<file path="src/rtl/stopwatch_bcd_if.sv">
// stopwatch_bcd_if: control inputs and BCD display outputs of the stopwatch.
// master drives the buttons/tick and reads the display; slave is the stopwatch itself.
`default_nettype none

interface stopwatch_bcd_if;
  logic       tick;
  logic       start_stop;
  logic       clear;
  logic [3:0] d0;
  logic [3:0] d1;
  logic [3:0] d2;
  logic [3:0] d3;
  logic       running;
  logic       ovf;

  modport master (
    output tick, start_stop, clear,
    input  d0, d1, d2, d3, running, ovf
  );

  modport slave (
    input  tick, start_stop, clear,
    output d0, d1, d2, d3, running, ovf
  );
endinterface

`default_nettype wire

</file>
<file path="src/rtl/stopwatch_bcd.sv">
// stopwatch_bcd: counts tick rising edges as hundredths into four BCD digits (00.00 .. TOP_MAX9.99)
// under a start/stop/clear FSM; all outputs registered, reset asynchronous active-low.
`default_nettype none

module stopwatch_bcd #(
  parameter int TOP_MAX  = 5,
  parameter bit SATURATE = 1'b0
) (
  input  logic            clk,
  input  logic            rst,
  stopwatch_bcd_if.slave  bus
);

  localparam logic [3:0] TOP  = 4'(TOP_MAX);
  localparam logic [3:0] NINE = 4'd9;

  typedef enum logic [1:0] {
    IDLE  = 2'd0,
    RUN   = 2'd1,
    PAUSE = 2'd2
  } state_t;

  state_t     state, nxt_state;
  logic       tick_d, ss_d;
  logic [3:0] cur_d0, cur_d1, cur_d2, cur_d3;
  logic [3:0] nxt_d0, nxt_d1, nxt_d2, nxt_d3;
  logic       cur_ovf, nxt_ovf;
  logic       cur_running;
  logic       tick_ev, ss_ev, full;

  always_ff @(posedge clk or negedge rst) begin
    if (!rst) begin
      state       <= IDLE;
      tick_d      <= 1'b0;
      ss_d        <= 1'b0;
      cur_d0      <= 4'd0;
      cur_d1      <= 4'd0;
      cur_d2      <= 4'd0;
      cur_d3      <= 4'd0;
      cur_ovf     <= 1'b0;
      cur_running <= 1'b0;
    end else begin
      state       <= nxt_state;
      tick_d      <= bus.tick;
      ss_d        <= bus.start_stop;
      cur_d0      <= nxt_d0;
      cur_d1      <= nxt_d1;
      cur_d2      <= nxt_d2;
      cur_d3      <= nxt_d3;
      cur_ovf     <= nxt_ovf;
      cur_running <= (nxt_state == RUN);
    end
  end

  always_comb begin
    tick_ev   = bus.tick & ~tick_d;
    ss_ev     = bus.start_stop & ~ss_d;
    full      = (cur_d3 == TOP) && (cur_d2 == NINE) && (cur_d1 == NINE) && (cur_d0 == NINE);
    nxt_state = state;
    nxt_d0    = cur_d0;
    nxt_d1    = cur_d1;
    nxt_d2    = cur_d2;
    nxt_d3    = cur_d3;
    nxt_ovf   = cur_ovf;

    if (bus.clear) begin
      nxt_state = IDLE;
      nxt_d0    = 4'd0;
      nxt_d1    = 4'd0;
      nxt_d2    = 4'd0;
      nxt_d3    = 4'd0;
      nxt_ovf   = 1'b0;
    end else begin
      case (state)
        IDLE:    if (ss_ev) nxt_state = RUN;
        RUN:     if (ss_ev) nxt_state = PAUSE;
        PAUSE:   if (ss_ev) nxt_state = RUN;
        default: nxt_state = IDLE;
      endcase

      // Counting uses the current state, so the tick that starts a run is dropped
      // while the tick that coincides with a pause is still counted.
      if (state == RUN && tick_ev) begin
        if (full) begin
          nxt_ovf = 1'b1;
          if (SATURATE) begin
            nxt_state = PAUSE;
          end else begin
            nxt_d0 = 4'd0;
            nxt_d1 = 4'd0;
            nxt_d2 = 4'd0;
            nxt_d3 = 4'd0;
          end
        end else if (cur_d0 != NINE) begin
          nxt_d0 = cur_d0 + 4'd1;
        end else begin
          nxt_d0 = 4'd0;
          if (cur_d1 != NINE) begin
            nxt_d1 = cur_d1 + 4'd1;
          end else begin
            nxt_d1 = 4'd0;
            if (cur_d2 != NINE) begin
              nxt_d2 = cur_d2 + 4'd1;
            end else begin
              nxt_d2 = 4'd0;
              nxt_d3 = cur_d3 + 4'd1;
            end
          end
        end
      end
    end
  end

  assign bus.d0      = cur_d0;
  assign bus.d1      = cur_d1;
  assign bus.d2      = cur_d2;
  assign bus.d3      = cur_d3;
  assign bus.running = cur_running;
  assign bus.ovf     = cur_ovf;

endmodule

`default_nettype wire

</file>
<file path="src/flat_wrapper.sv">
// flat-port wrapper written by rule: the top's interface ports become plain ports
module stopwatch_bcd_flat 
#(
  parameter int TOP_MAX  = 5,
  parameter bit SATURATE = 1'b0
)
  (clk, rst, bus_tick, bus_start_stop, bus_clear, bus_d0, bus_d1, bus_d2, bus_d3, bus_running, bus_ovf);
  stopwatch_bcd_if bus_i ();
  input  logic clk;
  input  logic rst;
  input wire logic [$bits(bus_i.tick)-1:0] bus_tick;
  input wire logic [$bits(bus_i.start_stop)-1:0] bus_start_stop;
  input wire logic [$bits(bus_i.clear)-1:0] bus_clear;
  output wire logic [$bits(bus_i.d0)-1:0] bus_d0;
  output wire logic [$bits(bus_i.d1)-1:0] bus_d1;
  output wire logic [$bits(bus_i.d2)-1:0] bus_d2;
  output wire logic [$bits(bus_i.d3)-1:0] bus_d3;
  output wire logic [$bits(bus_i.running)-1:0] bus_running;
  output wire logic [$bits(bus_i.ovf)-1:0] bus_ovf;
  assign bus_i.tick = bus_tick;
  assign bus_i.start_stop = bus_start_stop;
  assign bus_i.clear = bus_clear;
  assign bus_d0 = bus_i.d0;
  assign bus_d1 = bus_i.d1;
  assign bus_d2 = bus_i.d2;
  assign bus_d3 = bus_i.d3;
  assign bus_running = bus_i.running;
  assign bus_ovf = bus_i.ovf;
  stopwatch_bcd #(.TOP_MAX(TOP_MAX), .SATURATE(SATURATE)) u_core (.clk(clk), .rst(rst), .bus(bus_i));
endmodule
</file>
<file path="config.mk">
export PLATFORM = ihp-sg13g2
export DESIGN_NAME = stopwatch_bcd_flat
export DESIGN_NICKNAME = d
export VERILOG_FILES = /design/src/rtl/stopwatch_bcd_if.sv /design/src/rtl/stopwatch_bcd.sv /design/src/flat_wrapper.sv
export SDC_FILE = /design/constraint.sdc
export NUM_CORES = 1
export LEC_CHECK = 0
export ABC_AREA = 1
export ABC_CLOCK_PERIOD_IN_PS = 1400
export BUFFER_PORTS_ARGS = -buffer_cell sg13g2_buf_1
export CORE_MARGIN = 20
export CORE_UTILIZATION = 47
export DETAILED_ROUTE_END_ITERATION = 12
export GPL_ROUTABILITY_DRIVEN = 0
export PLACE_DENSITY = 0.67
export SKIP_LAST_GASP = 1
export SLEW_MARGIN = 30
export SYNTH_ARGS = -nofsm -noshare
export SYNTH_HDL_FRONTEND = slang
export SYNTH_SLANG_ARGS = --single-unit
export TNS_END_PERCENT = 10
</file>
<file path="constraint.sdc">
create_clock -name clk -period 1.4 [get_ports clk]
set_clock_uncertainty 0.1 [all_clocks]
set_input_delay 0.42 -clock clk [delete_from_list [all_inputs] [get_ports clk]]
set_output_delay 0.42 -clock clk [all_outputs]
set_load 0.03 [all_outputs]
</file>
==> results of run 1 <==
[worst register-to-register path, delay by kind of cell (launching register included)]
family          cells  stage delay (ns)
compound gates      2             0.21
buf+inv             1             0.06
flops               1             0.23
simple gates        3             0.39
[cells by family after synthesis]
group | synth area share
DFF | 0.485
xor gates and xnor gates | 0.0274
and+or+nand+nor | 0.295
AOI/OAI and AO/OA | 0.128
buffers and inverters | 0.0634
[sequential cells by signal (all words and copies together), names as in the netlist]
signal and cells:
u_core.bus.d2 4, u_core.bus.d3 4, u_core.tick_d 1, u_core.ss_d 1, u_core.bus.d0 4, u_core.bus.ovf 1
u_core.bus.d1 4, u_core.state 2
[power groups by stage]
| stage | Combinational [mW] | Clock [mW] | Sequential [mW] |
|---|---|---|---|
| finish | 0.280 | 0.202 | 0.969 |
| global route | 0.318 | 0.238 | 0.977 |
| CTS | 0.285 | 0.214 | 0.967 |
| detailed placement | 0.281 | 0 | 0.983 |
| global placement | 0.281 | 0 | 0.978 |
| floorplan | 0.130 | 0 | 1.04 |
[Yosys cell counts]
library cell	count
buf_1	1
nand2_1	32
a21oi_1	12
nor2_2	4
nor2b_1	1
nand2_2	5
inv_4	1
nand2b_1	4
nor2_1	20
a21oi_2	1
nor3_1	1
o21ai_1	14
inv_2	4
a22oi_1	2
xnor2_1	3
inv_1	16
nand2b_2	1
dfrbpq_1	21
xor2_1	1
nand3_1	9
[final timing paths]
check | start | endpoint | slack (ns) | cells past startpoint
max in group asynchronous | rst | u_core.bus.d2[3] | 0.47 | 2
worst min register to register | u_core.bus.ovf | u_core.bus.ovf | 0.21 | 2
worst min-delay path | u_core.bus.ovf | u_core.bus.ovf | 0.21 | 2
worst max-delay path | u_core.bus.d3[0] | bus_d3[0] | 0.24 | 1
min in group asynchronous | rst | u_core.bus.d3[0] | 0.42 | 1
worst max register to register | u_core.bus.d0[0] | u_core.bus.d2[2] | 0.29 | 6
[placed cells by master (no fill, tap or decap)]
cell,instances
nand2b_1,4
a21oi_1,12
nor2_2,4
inv_1,19
a22oi_1,2
xnor2_1,3
inv_2,4
nand2_1,32
nor3_1,1
nand2_2,5
nor2b_1,1
inv_4,1
nand2b_2,1
nor2_1,20
nand3_1,9
a21oi_2,1
o21ai_1,14
xor2_1,1
buf_1,31
buf_2,5
dfrbpq_1,21
[area by class of cell]
class | count | share of cell area
Inverter | 21 | 0.0530
Sequential cell | 21 | 0.429
Timing Repair Buffer | 31 | 0.0938
Clock inverter | 3 | 0.00681
Clock buffer | 5 | 0.0189
Multi-Input combinational cell | 110 | 0.399
[per-layer routing]
layer / GRT usage / vias up
Metal5: 0 / -
Metal4: 0 / 0
Metal3: 0.0830 / 19
Metal2: 0.127 / 460
Metal1: - / 576
==> out/metrics.yaml, run 1 <==
post_route_setup_tns_ns: 0
detail-route-antenna-nets: 0
grt_max_degree: 9
routed_via_density: 5.52
via_count: 1055
fanout_violations: 0
worst_setup_hold_path_clk_slew_ns: 0.06
startpoint_type: "flop"
tritoncts_num_sinks: 21
synth_seq_cells: 21
post_synth_inst_count: 153
drv.max_cap_violation_count: 0
layout_worst_path_cycle_share: 0.828
drc: 0
area.sequential_sq_um: 1030
congestion_overflow_gr: 0
critical-path-top-delay-family: "flip-flops"
grt_antenna_before_repair: 0
final_layout_size_suffix_gt1_frac: 0.110
tritoncts_clock_tree: "built"
leakagePower_nw: 125
io_buffers: 22
yosysTopAreaCell: "dfrbpq_1"
slew_viol_final: 0
finalInstanceArea_sq_um: 2400
post_synth_instance_area_sq_um: 2120
hold_crit_path_type: "reg -> reg"
cts-buffers-inserted: 5
floorplan.rows: 17
cts.hold.buffers_added: 0
die_w_um: 107
yosysSeqAreaShare: 0.485
timing.critical_path.cells: "buf_1"
post_cts.repair.setup_buffers: 0
unrepaired_setup_endpoints_after_global_routing: "false"
root_buffer: "buf_2"
synth_area_leaders: "dfrbpq_1 (49%), nand2_1 (11%), nor2_1 (6.8%), o21ai_1 (6.0%), a21oi_1 (5.1%)"
power.sequential.fraction: 0.668
clk_path_buf_depth: 2
post_route_worst_setup_slack_ns: 0.240
mappedNetlistNets: 158
cts_htree_levels: 2
placed_cells_incl_taps: 183
first_global_vias: 1081
detailedPlace.worstSlack_ns: 0.0894
worst_hold_slack_ns: 0.209
worstPathArrival_ns: 0.64
worst_skew_pair.late_latency_ns: 0.19
maxSlewHeadroom: 0.906
die_height_um: 107
yosysWarnings: 1
post_cts_resize_count: 0
num_antenna_cells: 0
uppermost_routed_layer: "Metal4"
finalNonFillerCells: 191
final_util: 0.559
post-dp-hpwl_um: 2960
crit_path_max_incr_delay_ns: 0.27
syn_area_per_cell_sq_um: 13.9
detail_route.first_pass.iterations: 4
critical_path_buf_inv_count: 1
floorplan.die_area_sq_um: 11500
hold_viol: 0
area_growth_pct: 13.2
cp_max_stage_cell: "dfrbpq_1"
nNetsFinal: 195
design_power_total_mw: 1.45
clock_power_share: 0.140
powerDensity_nw_per_um2: 605
power_report.internal_total_mw: 1.08
power_switching_share: 0.258
final_worst_path_period_need_ns: 1.16
metal4_wirelength_um: 87
core_sq_um: 4290
wire_per_inst_um: 19.5
synth_top_area_share: 0.485
num_io_pins: 23
comb_power_share: 0.193
run_status: "completed"
cp-end-kind: "output pin"
drtIter0Drc: 46
grt_first_pass_wirelength_um: 6270
start_util: 0.494
metal2Wirelength_um: 1990
worst-path-max-fanout: 7
synth_cell_type_count: 20
finalSetupViolations: 0
floorplan.tapcells: 0
fillCellCount: 256
worst_ir_drop_vdd_mv: 4.21
track_usage: 0.0511
clock.fmax_mhz: 862
wirelength_um: 3730
worst_slew_pin_slew_ns: 0.235
timing_worst_setup_path_type: "reg -> out"
timing.critical_path.required_ns: 0.88
metal3_wirelength_um: 1650
multi_input_comb_area_sq_um: 956
dpl_cell_area_sq_um: 2340
switchingPower_uw: 374
Power figures use the tool's default switching activity.
==> run 2, diff against run 1 <==
ABC_CLOCK_PERIOD_IN_PS = 1200   (was 1400)
clock period = 1.2 ns   (was 1.4 ns; I/O delays follow)
==> out/metrics.yaml, run 2 (same netlist as run 1, synthesis figures left out) <==
worstHoldEndpoint: "u_core.ss_d"
congestion_overflow_gr: 0
design_power_total_mw: 1.70
grt_first_pass_wirelength_um: 6170
tritoncts_num_sinks: 21
clock.fmax_mhz: 911
cts-buffers-inserted: 5
cts.hold.buffers_added: 0
cp_max_stage_cell: "dfrbpq_1"
nNetsFinal: 200
fillCellCount: 249
timing.critical_path.required_ns: 0.74
grt_max_degree: 9
unrepaired_setup_endpoints_after_global_routing: "false"
finalSetupViolations: 0
first_global_vias: 1065
worst_slew_pin_slew_ns: 0.182
post_route_worst_setup_slack_ns: 0.102
cts_htree_levels: 2
worst_ir_drop_vdd_mv: 5.00
worst_hold_slack_ns: 0.165
post-dp-hpwl_um: 2940
finalNonFillerCells: 196
rr_startpoint: "u_core.bus.d0[0]"
timing.critical_path.cells: "buf_1"
detailedPlace.worstSlack_ns: -0.0365
hold_viol: 0
worst_hold_path.num_cells: 1
final_layout_size_suffix_gt1_frac: 0.128
worst_skew_pair.late_latency_ns: 0.19
worst-path-max-fanout: 7
critical_path_buf_inv_count: 1
drtIter0Drc: 40
io_buffers: 22
die_height_um: 107
layout_commonest_cell: "buf_1"
area_growth_pct: 15.2
slew_viol_final: 0
num_io_pins: 23
detail_route.first_pass.iterations: 4
fanout_violations: 0
leakagePower_nw: 123
wirelength_um: 3700
detail-route-antenna-nets: 0
die_w_um: 107
final_util: 0.570
hold_crit_path_type: "in -> reg"
drv.max_cap_violation_count: 0
cp-end-kind: "output pin"
powerDensity_nw_per_um2: 696
wire_per_inst_um: 18.9
critical-path-top-delay-family: "flip-flops"
post_route_setup_tns_ns: 0
worst_setup_hold_path_clk_slew_ns: 0.06
startpoint_type: "flop"
floorplan.tapcells: 0
timing_worst_setup_path_type: "reg -> out"
worst-r2r-cell-count: 7
maxSlewHeadroom: 0.927
via_count: 1089
clk_path_buf_depth: 2
drc: 0
core_sq_um: 4290
num_antenna_cells: 0
track_usage: 0.0501
worstPathArrival_ns: 0.64
layout_worst_path_cycle_share: 0.915
root_buffer: "buf_2"
placed_cells_incl_taps: 188
holdCritStartpoint: "bus_start_stop"
grt_antenna_before_repair: 0
r2r_slack_ns: 0.15
floorplan.die_area_sq_um: 11500
floorplan.rows: 17
r2r-end: "u_core.bus.d3[2]"
final_worst_path_period_need_ns: 1.10
finalInstanceArea_sq_um: 2440
crit_path_max_incr_delay_ns: 0.26
start_util: 0.494
run_status: "completed"
dpl_cell_area_sq_um: 2380
routed_via_density: 5.56
top_library_cells_by_usage_in_the_layout_fill_and_taps_aside: "buf_1 (33), nand2_1 (32), nor2_1 (20), dfrbpq_1 (20), inv_1 (19)"
tritoncts_clock_tree: "built"
-- run 2: changes by cell type in the layout (fill, tap and decap cells not counted), sizes merged --
| cell | before | now |
|---|---|---|
| buf | 36 | 41 |
-- run 2: worst max path at each step --
| stage | cells past startpoint | slack [ns] | to | start |
|---|---|---|---|---|
| after global routing | 6 | 0.0008 | u_core.bus.d3[0] | u_core.bus.d2[0] |
| final | 1 | 0.10 | bus_d3[0] | u_core.bus.d3[0] |
| after floorplan | 6 | 0.13 | u_core.bus.d2[0] | bus_tick |
| after detailed placement | 8 | -0.04 | u_core.bus.d0[3] | bus_tick |
| after global placement | 8 | -0.005 | u_core.bus.d1[3] | bus_tick |
| after CTS | 1 | 0.08 | bus_d3[0] | u_core.bus.d3[0] |
-- run 2: area by class of cell --
| type | count | area, sq um | share of cell area |
|---|---|---|---|
| multi-input cells | 110 | 956 | 0.392 |
| inverters | 21 | 127 | 0.0520 |
| flip-flops and latches | 21 | 1030 | 0.422 |
| clock buffers | 5 | 45.4 | 0.0186 |
| clock inverters | 3 | 16.3 | 0.00669 |
| repair buffers | 36 | 267 | 0.109 |
-- run 2: layer usage --
layer / wire length, um / GRT usage
Metal2: 1880 / 0.129
Metal3: 1710 / 0.0777
Metal4: 116 / 0
Metal5: 0 / 0
-- run 2: where the power goes --
group | switching, mW | internal (mW) | total (mW)
Sequential | 0.0696 | 1.06 | 1.13
Clock | 0.150 | 0.0907 | 0.241
Combinational | 0.219 | 0.111 | 0.330
-- run 2: timing repair --
action                     in CTS  in global routing
setup buffers                   0                  0
gates resized for setup         0                  1
setup endpoints to repair       0                  2
==> run 3, diff against run 2 <==
ABC_CLOCK_PERIOD_IN_PS = 900   (was 1200)
PLACE_DENSITY = 0.7   (was 0.67)
clock period = 0.9 ns   (was 1.2 ns; I/O delays follow)
==> out/metrics.yaml, run 3 (same netlist as run 1, synthesis figures left out) <==
timing.critical_path.required_ns: 0.53
grt_max_degree: 9
comb_power_share: 0.312
placed_cells_incl_taps: 219
drc: 0
dpl_cell_area_sq_um: 2620
rr_startpoint: "u_core.bus.d1[2]"
finalNonFillerCells: 234
power_report.internal_total_mw: 1.93
via_count: 1261
holdCritStartpoint: "bus_start_stop"
crit_path_max_incr_delay_ns: 0.21
uppermost_routed_layer: "Metal4"
power_switching_share: 0.267
metal4_wirelength_um: 324
final_worst_path_period_need_ns: 1.03
wire_per_inst_um: 20.1
grt_first_pass_wirelength_um: 7710
worst_setup_hold_path_clk_slew_ns: 0.08
worst_skew_pair.late_latency_ns: 0.21
switchingPower_uw: 703
worst-path-max-fanout: 3
cts_htree_levels: 2
start_util: 0.494
timing.critical_path.cells: "buf_2 > buf_8 > buf_16"
cts-buffers-inserted: 5
area.sequential_sq_um: 1040
die_w_um: 107
die_height_um: 107
num_antenna_cells: 0
first_global_vias: 1303
detail_route.first_pass.iterations: 4
timing_worst_setup_path_type: "reg -> out"
maxSlewHeadroom: 0.943
r2r_slack_ns: -0.12
fanout_violations: 0
slew_viol_final: 0
floorplan.tapcells: 0
clock_power_share: 0.128
leakagePower_nw: 99.0
fillCellCount: 235
final_util: 0.686
clk_path_buf_depth: 2
drv.max_cap_violation_count: 0
nNetsFinal: 238
floorplan.die_area_sq_um: 11500
power.sequential.fraction: 0.560
hold_crit_path_type: "in -> reg"
powerDensity_nw_per_um2: 895
grt_antenna_before_repair: 0
final_layout_size_suffix_gt1_frac: 0.261
finalInstanceArea_sq_um: 2940
worst-r2r-cell-count: 8
metal3_wirelength_um: 1810
cp_max_stage_cell: "dfrbpq_1"
metal2Wirelength_um: 2560
tritoncts_clock_tree: "built"
congestion_overflow_gr: 0
run_status: "finished with violations"
clock.fmax_mhz: 968
hold_viol: 0
startpoint_type: "flop"
cp-end-kind: "output pin"
track_usage: 0.0628
area_growth_pct: 38.8
worstHoldEndpoint: "u_core.ss_d"
detailedPlace.worstSlack_ns: -0.233
core_sq_um: 4290
root_buffer: "buf_2"
worst_ir_drop_vdd_mv: 18.4
worst_hold_path.num_cells: 1
detail-route-antenna-nets: 0
post-dp-hpwl_um: 3340
drtIter0Drc: 54
wirelength_um: 4690
tritoncts_num_sinks: 21
layout_commonest_cell: "buf_1"
layout_worst_path_cycle_share: 1.15
worst_slew_pin_slew_ns: 0.143
post_route_worst_setup_slack_ns: -0.134
num_io_pins: 23
finalSetupViolations: 32
worstPathArrival_ns: 0.66
top_library_cells_by_usage_in_the_layout_fill_and_taps_aside: "buf_1 (51), nand2_1 (27), buf_2 (21)"
floorplan.rows: 17
routed_via_density: 5.39
multi_input_comb_area_sq_um: 998
io_buffers: 22
r2r-end: "u_core.bus.d3[3]"
violations: "setup timing"
unrepaired_setup_endpoints_after_global_routing: "true"
==> run 3: changes by cell type in the layout (fill, tap and decap cells not counted), moves of 2 or more <==
cell,previous run,this run
buf_2,8,21
buf_8,0,4
nand2_1,32,27
dfrbpq_2,1,5
dfrbpq_1,20,16
buf_16,0,2
nor2_1,20,15
nand2_2,5,10
buf_1,33,51
nor2_2,4,9
==> run 3: worst max-delay path by stage <==
stage                                 from                to  slack (ns)  depth (start not counted)
after global placement           bus_clear  u_core.bus.d2[1]       -0.22                          7
after global routing      u_core.bus.d1[3]         bus_d1[3]       -0.21                          2
after floorplan           u_core.bus.d0[2]  u_core.bus.d2[0]       -0.09                          5
after CTS                 u_core.bus.d1[2]         bus_d1[2]       -0.13                          3
final                     u_core.bus.d1[2]         bus_d1[2]       -0.13                          3
after detailed placement         bus_clear  u_core.bus.d2[1]       -0.23                          7
==> run 3: power groups by stage <==
stage / logic, mW / clock network (mW) / registers [mW]
floorplan: 0.202 / 0 / 1.62
global placement: 0.567 / 0 / 1.49
detailed placement: 0.580 / 0 / 1.49
CTS: 0.791 / 0.345 / 1.47
global route: 0.898 / 0.386 / 1.48
finish: 0.821 / 0.337 / 1.47
==> run 3: final cells by class <==
cell class                 instances  share of cell area
timing repair buffer              74               0.243
inverter                          21              0.0438
multi-input combinational        110               0.339
clock inverter                     3             0.00555
clock buffer                       5              0.0154
sequential                        21               0.353
==> run 3: timing repair <==
action	CTS	global route
resized for setup	29	12
pin swaps	1	5
setup buffers	5	2
hold buffers	0	0
endpoints found under the setup margin	33	35
==> run 3: layer usage <==
layer / vias up / GRT usage
Metal1: 663 / -
Metal5: - / 0
Metal3: 37 / 0.0875
Metal4: 0 / 0.00435
Metal2: 561 / 0.171
==> run 3: critical path: cells and delay by family (launching register included) <==
| kind | cells | cell delay (ns) |
|---|---|---|
| buffers and inverters | 3 | 0.25 |
| DFF | 1 | 0.21 |
==> run 3: metrics by stage <==
stage                     power [mW]  TNS, ns  hold WS [ns]
after floorplan                 1.82   -0.839         0.202
after global placement          2.06    -2.75         0.184
after detailed placement        2.07    -3.26         0.188
after CTS                       2.60    -2.80        0.0617
after global routing            2.76    -5.04        0.0357
final                           2.63    -2.61        0.0695
